### src/rtl/fetch_queue.sv
// fetch_queue: single-outstanding instruction fetch feeding a DEPTH-entry decode queue,
// with redirect flush of buffered/in-flight fetches and optional control/memory serialisation.
module fetch_queue #(
  parameter int                ADDR_W    = 64,
  parameter logic [ADDR_W-1:0] PCINIT    = ADDR_W'(64'h8000_0000),
  parameter int                DEPTH     = 4,
  parameter int                TAG_W     = 64,
  parameter bit                SERIALIZE = 1'b1
) (
  input  logic              clk,
  input  logic              rst,
  output logic              ireq_valid,
  output logic [ADDR_W-1:0] ireq_addr,
  input  logic              iresp_addr_ok,
  input  logic              iresp_data_ok,
  input  logic [31:0]       iresp_data,
  input  logic              redirect_valid,
  input  logic [ADDR_W-1:0] redirect_addr,
  input  logic [TAG_W-1:0]  commit_tag,
  output logic              out_valid,
  input  logic              out_ready,
  output logic [31:0]       out_inst,
  output logic [ADDR_W-1:0] out_pc,
  output logic [TAG_W-1:0]  out_tag,
  output logic [ADDR_W-1:0] fetch_pc,
  output logic              idle
);
  localparam int PW = $clog2(DEPTH);
  localparam int CW = PW + 1;
  logic [ADDR_W-1:0] next_pc_q, next_pc_d, ireq_addr_q, ireq_addr_d;
  logic              ireq_valid_q, ireq_valid_d, inflight_q, inflight_d;
  logic              drop_q, drop_d, halted_q, halted_d;
  logic [TAG_W-1:0]  tag_q, tag_d, wait_tag_q, wait_tag_d;
  logic [PW-1:0]     head_q, head_d, tail_q, tail_d;
  logic [CW-1:0]     count_q, count_d;
  logic [31:0]       inst_q [DEPTH];
  logic [31:0]       inst_d [DEPTH];
  logic [ADDR_W-1:0] pc_q [DEPTH];
  logic [ADDR_W-1:0] pc_d [DEPTH];
  logic [TAG_W-1:0]  etag_q [DEPTH];
  logic [TAG_W-1:0]  etag_d [DEPTH];
  logic              done, enq, deq, issue, serial;
  assign out_valid  = count_q != '0;
  assign out_inst   = out_valid ? inst_q[head_q] : '0;
  assign out_pc     = out_valid ? pc_q[head_q] : '0;
  assign out_tag    = out_valid ? etag_q[head_q] : '0;
  assign ireq_valid = ireq_valid_q;
  assign ireq_addr  = ireq_addr_q;
  assign fetch_pc   = next_pc_q;
  assign idle       = !inflight_q;
  always_comb begin
    done   = inflight_q & iresp_addr_ok & iresp_data_ok;
    enq    = done & !drop_q & !redirect_valid;
    deq    = out_valid & out_ready;
    // count < DEPTH is just the clear MSB since DEPTH is a power of two
    issue  = !inflight_q & !halted_q & !redirect_valid & !count_q[PW];
    serial = SERIALIZE && (iresp_data[6:0] inside {7'b1100011, 7'b1101111, 7'b1100111, 7'b0000011, 7'b0100011});
    next_pc_d    = redirect_valid ? redirect_addr : issue ? next_pc_q + ADDR_W'(4) : next_pc_q;
    ireq_valid_d = issue | (ireq_valid_q & !done);
    ireq_addr_d  = issue ? next_pc_q : ireq_addr_q;
    inflight_d   = issue | (inflight_q & !done);
    drop_d       = (redirect_valid | drop_q) & inflight_q & !done;
    tag_d        = enq ? tag_q + TAG_W'(1) : tag_q;
    halted_d     = redirect_valid ? 1'b0 : (enq & serial) ? 1'b1 : halted_q & (commit_tag != wait_tag_q);
    wait_tag_d   = (enq & serial) ? tag_q + TAG_W'(1) : wait_tag_q;
    head_d       = redirect_valid ? '0 : head_q + PW'(deq);
    tail_d       = redirect_valid ? '0 : tail_q + PW'(enq);
    count_d      = redirect_valid ? '0 : count_q + CW'(enq) - CW'(deq);
    inst_d = inst_q;
    pc_d   = pc_q;
    etag_d = etag_q;
    if (enq) begin
      inst_d[tail_q] = iresp_data;
      pc_d[tail_q]   = ireq_addr_q;
      etag_d[tail_q] = tag_q + TAG_W'(1);
    end
  end
  always_ff @(posedge clk) begin
    if (!rst) begin
      next_pc_q    <= PCINIT;
      ireq_valid_q <= 1'b0;
      ireq_addr_q  <= '0;
      inflight_q   <= 1'b0;
      drop_q       <= 1'b0;
      halted_q     <= 1'b0;
      tag_q        <= '0;
      wait_tag_q   <= '0;
      head_q       <= '0;
      tail_q       <= '0;
      count_q      <= '0;
    end else begin
      next_pc_q    <= next_pc_d;
      ireq_valid_q <= ireq_valid_d;
      ireq_addr_q  <= ireq_addr_d;
      inflight_q   <= inflight_d;
      drop_q       <= drop_d;
      halted_q     <= halted_d;
      tag_q        <= tag_d;
      wait_tag_q   <= wait_tag_d;
      head_q       <= head_d;
      tail_q       <= tail_d;
      count_q      <= count_d;
    end
    inst_q <= inst_d;
    pc_q   <= pc_d;
    etag_q <= etag_d;
  end
endmodule

### config.mk
export PLATFORM = asap7
export DESIGN_NAME = fetch_queue
export DESIGN_NICKNAME = d
export VERILOG_FILES = /design/src/rtl/fetch_queue.sv
export SDC_FILE = /design/constraint.sdc
export NUM_CORES = 1
export LEC_CHECK = 0
export ABC_AREA = 1
export BUFFER_PORTS_ARGS = -buffer_cell BUFx2_ASAP7_75t_R
export CORE_ASPECT_RATIO = 1.25
export CORE_UTILIZATION = 55
export CORNER = WC
export DETAILED_ROUTE_END_ITERATION = 6
export HOLD_SLACK_MARGIN = 5.0
export PLACE_DENSITY = 0.74
export SYNTH_ARGS = -nofsm -noshare
export SYNTH_HDL_FRONTEND = slang
export SYNTH_SLANG_ARGS = --single-unit
export TNS_END_PERCENT = 30
### constraint.sdc
# times in ps, capacitances in fF
create_clock -name clk -period 560 [get_ports clk]
set_input_delay 28 -clock clk [delete_from_list [all_inputs] [get_ports clk]]
set_output_delay 28 -clock clk [all_outputs]
set_load 0.5 [all_outputs]
==> results of run 1 <==
routing by layer:
layer	vias up	global-route usage [%]	share of wire [%]
M6	0	0.0834	0.062
M3	3024	30.2	50
M1	18000	-	-
M7	-	0	0
M5	2	2.11	2.2
M2	25800	31.9	35
M4	330	4.47	13
what timing repair did:
item | in CTS | in global routing
hold buffers | 433 | 0
pin swaps | 32 | 72
setup buffers | 9 | 6
gates cloned | 8 | 4
gates resized for setup | 145 | 94
endpoints found under the hold margin | 251 | 0
endpoints found under the setup margin | 161 | 288
power groups by stage:
stage / clock network, mW / logic [mW] / registers (mW)
after global routing: 1.19 / 0.726 / 1.84
final: 1.15 / 0.694 / 1.83
after global placement: 0 / 0.632 / 1.88
after CTS: 1.15 / 0.689 / 1.83
after detailed placement: 0 / 0.637 / 1.88
after floorplan: 0 / 0.545 / 1.87
flip-flops by register name (all words and copies together) (netlist names):
name / count
pc_q: 256
inst_q: 128
head_q: 2
drop_q: 1
fetch_pc: 64
tail_q: 2
tag_q: 64
inflight_q: 1
wait_tag_q: 64
ireq_addr: 64
ireq_valid: 1
etag_q: 256
halted_q: 1
count_q: 3
layout make-up:
type	instances	area share (%)
clock inverter	17	0.320
tap	353	1.40
clock buffer	74	2.72
multi-input combinational	3464	46.3
timing repair inverter	1	0.0139
sequential	907	36.0
timing repair buffer	1021	11.6
inverter	255	1.58
final timing paths:
kind / end
min reg2reg: etag_q[7]
max reg2reg: inst_q[110]
max: out_tag[16]
min: fetch_pc[50]
cells in the final DEF (no fill, tap or decap), drive strengths merged, types with 12 or more instances in the layout:
cell / synthesis / final
NOR2: 652 / 652
OR3: 15 / 15
AND3: 43 / 43
OA21: 76 / 76
AOI21: 587 / 587
XOR2: 91 / 91
AND2: 326 / 326
XNOR2: 23 / 23
AOI211: 12 / 12
NAND2: 286 / 286
BUF: 395 / 1095
AOI22: 21 / 21
AO22: 24 / 24
NAND3: 23 / 23
OA211: 43 / 43
OR2: 16 / 16
INV: 255 / 270
AO21: 1126 / 1126
OAI21: 77 / 77
DFFHQN: 907 / 907
metrics by stage:
step / cells / area [sq um] / hold slack [ps] / setup WS (ps)
2_1_floorplan: 5021 / 648 / 37.6 / 109
3_3_place_gp: 5542 / 672 / 66.1 / 43.7
3_5_place_dp: 5542 / 672 / 66.6 / 45.1
4_1_cts: 6082 / 731 / 5.17 / -12.6
5_1_grt: 6092 / 735 / 6.95 / -26.5
6_report: 6092 / 735 / 12.6 / -5.19
critical path, stage by stage (launching register included):
cell      delay, ps
DFFHQNx3        130
BUFx6f           48
BUFx16f          38
AO21x1           49
AO21x1           36
AOI21x1          24
BUFx3            37
logic make-up after synthesis:
| logic type | count (synthesis) | share of synthesized area, % |
|---|---|---|
| AO/OA/AOI/OAI | 1969 | 30.5 |
| adder cells (fa/ha/maj) | 1 | 0.0315 |
| buffers and inverters | 650 | 6.64 |
| AND/OR/NAND/NOR | 1380 | 19.2 |
| XOR/XNOR | 114 | 2.82 |
| flip-flops | 907 | 40.8 |
==> results_dict.tcl, run 1 <==
set metrics [dict create \
    synth_area_sq_um 648 \
    wirelength_um 16000 \
    p_seq_share_pct 49.9 \
    grt_max_degree 78 \
    hold_depth 7 \
    worst_slack_ps -5.19 \
    vias_per_cell 7.73 \
    synthTopCellsByCount "AO21x1, DFFHQNx1, NOR2x1" \
    avgSynthCellArea_sq_um 0.129 \
    setup_tns_ps -11.7 \
    p_sw_share_pct 25.2 \
    clock_latency_ps 153 \
    relSlewSlack_pct 11.9 \
    nets 5866 \
    yosys_warnings 1 \
    post-route-drc-count 0 \
    critPathMaxFanout 51 \
    synth_cell_types 35 \
    drv_cap 0 \
    cts_sinks 907 \
    synthToLayoutAreaGrowth_pct 13.4 \
    seq_area_frac_synth_pct 40.8 \
    powerDensity_nw_per_um2 5000 \
    avgRoutedWirePerCell_um 2.63 \
    skew_ps 18.0 \
    gr-total-overflow 0 \
    tightest_slew_ps 282 \
    crit_type "reg -> out" \
    drt-m2-wl_um 5600 \
    initial_core_util_pct 55.6 \
    ant_nets 0 \
    hold_viol 0 \
    h-tree-depth 2 \
    synth_fp_nets 5188 \
    clkPwrFrac_pct 31.2 \
    worst_ep_arrival_time_ps 537 \
    r2r_slack_ps 5 \
    fin_crit_sh_pct 101 \
    die_area_sq_um 1320 \
    start_kind "flop" \
    first_global_vias 43000 \
    hpwlAfterDp_um 10500 \
    register_area_sq_um 265 \
    drt_iter0_drc 806 \
    final_util_pct 63.0 \
    p_int_mw 2.74 \
    crit_path_end_kind "output port" \
    cts_tree "built" \
    power.switching_uw 925 \
    multiInputGateArea_sq_um 340 \
    violations "setup timing" \
    vias 47100 \
    die_h_um 40.4 \
    num_io_pins 457 \
    synth_seq_cells 907 \
    comb_power_share_pct 18.9 \
    rows 141 \
    grt_pass1_wl_um 24100 \
    route.m3.wl_um 8020 \
    power_mw 3.67 \
    num_antenna_cells 0 \
    startpoint "head_q[0]" \
    finalCriticalPeriod_ps 565 \
    drive_above_1_share_pct 30.1 \
    grt_usage_pct 14.2 \
    synth.area.top_cells "DFFHQNx1, AO21x1, AOI21x1" \
    syn_inst 5021 \
    wl_m4_um 2040 \
    path_clk_slew_ps 26 \
    die-width_um 32.7 \
    yosysMostFrequentCell "AO21x1" \
    final-max-slew-violation-count 0 \
    drtPass1Iterations 4 \
    synth-async-reset-ratio_pct 0 \
    synth_top_area_cell "DFFHQNx1" \
    ys.flop_type "DFFHQNx1" \
    finalSetupViolCount 7 \
    cts_root_buffer "BUFx8" \
    leakage_nw 9830 \
    cts_buffers 49 \
    core_sq_um 1170 \
    hold_class "in -> reg" \
    hp-start "redirect_addr[50]" \
    max_freq_mhz 1770 \
    status "complete, but fails checks" \
    rr_startpoint "inflight_q" \
    required_ps 532 \
    rsz0062_at_grt "yes" \
    nFillCells 5942 \
    ir_worst_vdd_v 0.00285 \
    place_congestion 0.630 \
    portBuffers 456 \
    clk_path_buf_depth 3 \
    yosys.area.top_type_share_pct 40.8 \
    ff2ff_path_depth 10 \
]
No activity file was read; power rests on OpenSTA's default activity.
==> run 2, diff against run 1 <==
Settings changed: CAP_MARGIN set to 20, SETUP_SLACK_MARGIN set to 5.0.
==> run 2 against run 1 <==
  * The flow still finishes with violations (setup timing)
  * Final area grew 0.34%
  * Count of clock-buffer cells in the layout stayed put
  * Flip-flop and latch count unchanged
  * Total power about the same
  * Critical path depth rose by 1
  * Combinational power is essentially flat
  * Sequential share of layout area down 0.12 points
  * Register-to-register slack about the same
  * Worst setup slack improved by 4.6 ps
  * Sequential power is essentially flat
  * Final cell count rose by 0.15%
==> results_dict.tcl, run 2 (synthesis results as in run 1) <==
set metrics [dict create \
    rows 141 \
    worst_ep_arrival_time_ps 533 \
    place_congestion 0.630 \
    hold_class "in -> reg" \
    path_clk_slew_ps 25 \
    ff2ff_path_depth 10 \
    post-place-ws_ps 45.1 \
    max_freq_mhz 1780 \
    final_util_pct 63.2 \
    required_ps 532 \
    die-width_um 32.7 \
    rr_startpoint "fetch_pc[5]" \
    vias_per_cell 7.73 \
    drtPass1Iterations 4 \
    clk_path_buf_depth 3 \
    fin_crit_sh_pct 100 \
    comb_power_share_pct 18.9 \
    final_common_cell "AO21x1" \
    crit_path_end_kind "output port" \
    hold_slack_ps 16.0 \
    num_antenna_cells 0 \
    reg2reg_to "fetch_pc[48]" \
    critPathMaxFanout 33 \
    drv_cap 0 \
    cp-endpoint "out_tag[48]" \
    post-route-drc-count 0 \
    start_kind "flop" \
    h-tree-depth 2 \
    portBuffers 456 \
    cts_buffers 49 \
    vias 47200 \
    hpwlAfterDp_um 10500 \
    drt_iter0_drc 875 \
    r2r_slack_ps 5 \
    core_sq_um 1170 \
    synthToLayoutAreaGrowth_pct 13.8 \
    tightest_slew_ps 304 \
    die_h_um 40.4 \
    initial_core_util_pct 55.6 \
    grt_usage_pct 14.2 \
    cts_tree "built" \
    final-max-slew-violation-count 0 \
    wirelength_um 16200 \
    drive_above_1_share_pct 30.3 \
    die_area_sq_um 1320 \
    crit_type "reg -> out" \
    avgRoutedWirePerCell_um 2.66 \
    grt_max_degree 78 \
    leakage_nw 9940 \
    num_io_pins 457 \
    grt_pass1_wl_um 24100 \
    power.switching_uw 925 \
    cts_root_buffer "BUFx8" \
    nets 5875 \
    first_global_vias 43000 \
    p_sw_share_pct 25.2 \
    cts_sinks 907 \
    startpoint "head_q[0]" \
    violations "setup timing" \
    status "complete, but fails checks" \
    reg.largest.list "etag_q x256, pc_q x256, inst_q x128" \
    finalSetupViolCount 1 \
    relSlewSlack_pct 4.90 \
    powerDensity_nw_per_um2 4980 \
    clock_latency_ps 152 \
    hold_viol 0 \
    clkPwrFrac_pct 31.2 \
    finalCriticalPeriod_ps 561 \
    gr-total-overflow 0 \
    p_int_mw 2.74 \
    worst_slack_ps -0.583 \
    ant_nets 0 \
    p_seq_share_pct 49.9 \
    ir_worst_vdd_v 0.00286 \
    rsz0062_at_grt "yes" \
    final_cell_mix "AO21x1, DFFHQNx1, BUFx2" \
    skew_ps 18.4 \
]
## run 2: cell types whose count changed in the layout (fill, tap and decap cells not counted), moves of 2 or more
| cell | delta |
|---|---|
| BUFx4 | -2 |
| BUFx6f | +6 |
| BUFx10 | +3 |
| BUFx3 | +17 |
| BUFx2 | -19 |
| BUFx16f | +2 |
## run 2: final cells by class
type	count	area (sq um)
timing repair buffer	1030	87.8
multi-input combinational	3464	340
timing repair inverter	1	0.0875
inverter	255	11.6
clock buffer	74	20.0
sequential	907	265
fill	5943	428
tap	353	10.3
clock inverter	17	2.35
## run 2: power by group through the flow
stage | Clock [mW] | Combinational, mW | Sequential [mW]
6_report | 1.15 | 0.696 | 1.83
5_1_grt | 1.19 | 0.728 | 1.84
4_1_cts | 1.15 | 0.689 | 1.83
3_5_place_dp | 0 | 0.637 | 1.88
3_3_place_gp | 0 | 0.632 | 1.88
2_1_floorplan | 0 | 0.545 | 1.87
## run 2: worst min path at each step
stage | from | endpoint | depth (start not counted) | slack (ps)
2_1_floorplan | redirect_addr[36] | fetch_pc[36] | 2 | 38
3_3_place_gp | redirect_addr[36] | fetch_pc[36] | 3 | 66
3_5_place_dp | redirect_addr[36] | fetch_pc[36] | 3 | 67
4_1_cts | redirect_addr[57] | fetch_pc[57] | 7 | 5
5_1_grt | redirect_addr[0] | fetch_pc[0] | 6 | 7
6_report | redirect_addr[50] | fetch_pc[50] | 7 | 16
## run 2: repair_timing
item                                   4_1_cts  5_1_grt
resized for setup                          180      104
hold buffers                               432        0
setup endpoints to repair                  161      339
setup buffers                               12        6
cloned                                       9       10
endpoints found under the hold margin      251        0
pin swaps                                   64       47
## run 2: worst max-delay path, cell delays in order (launching register included)
cell      delay, ps
DFFHQNx3        119
BUFx6f           43
BUFx6f           33
BUFx16f          36
AO21x1           43
AO21x1           40
AOI21x1          21
BUFx2            31
## run 2: per-layer routing
layer / vias up / part of all wire, % / track usage, % / routed length (um)
M3: 3096 / 50 / 30.4 / 8130
M1: 18000 / - / - / -
M7: - / 0 / 0 / 0
M2: 25700 / 35 / 32.1 / 5610
M6: 0 / 0.12 / 0.0834 / 20
M4: 352 / 13 / 4.24 / 2100
M5: 10 / 2.2 / 2.05 / 353
## run 2: stage by stage
stage          power (mW)  TNS, ps  std cells  cell area [sq um]
6_report             3.67   -0.583       6101                737
5_1_grt              3.76    -1766       6101                737
4_1_cts              3.67     -437       6086                732
3_5_place_dp         2.52        0       5542                672
3_3_place_gp         2.51        0       5542                672
2_1_floorplan        2.42        0       5021                648
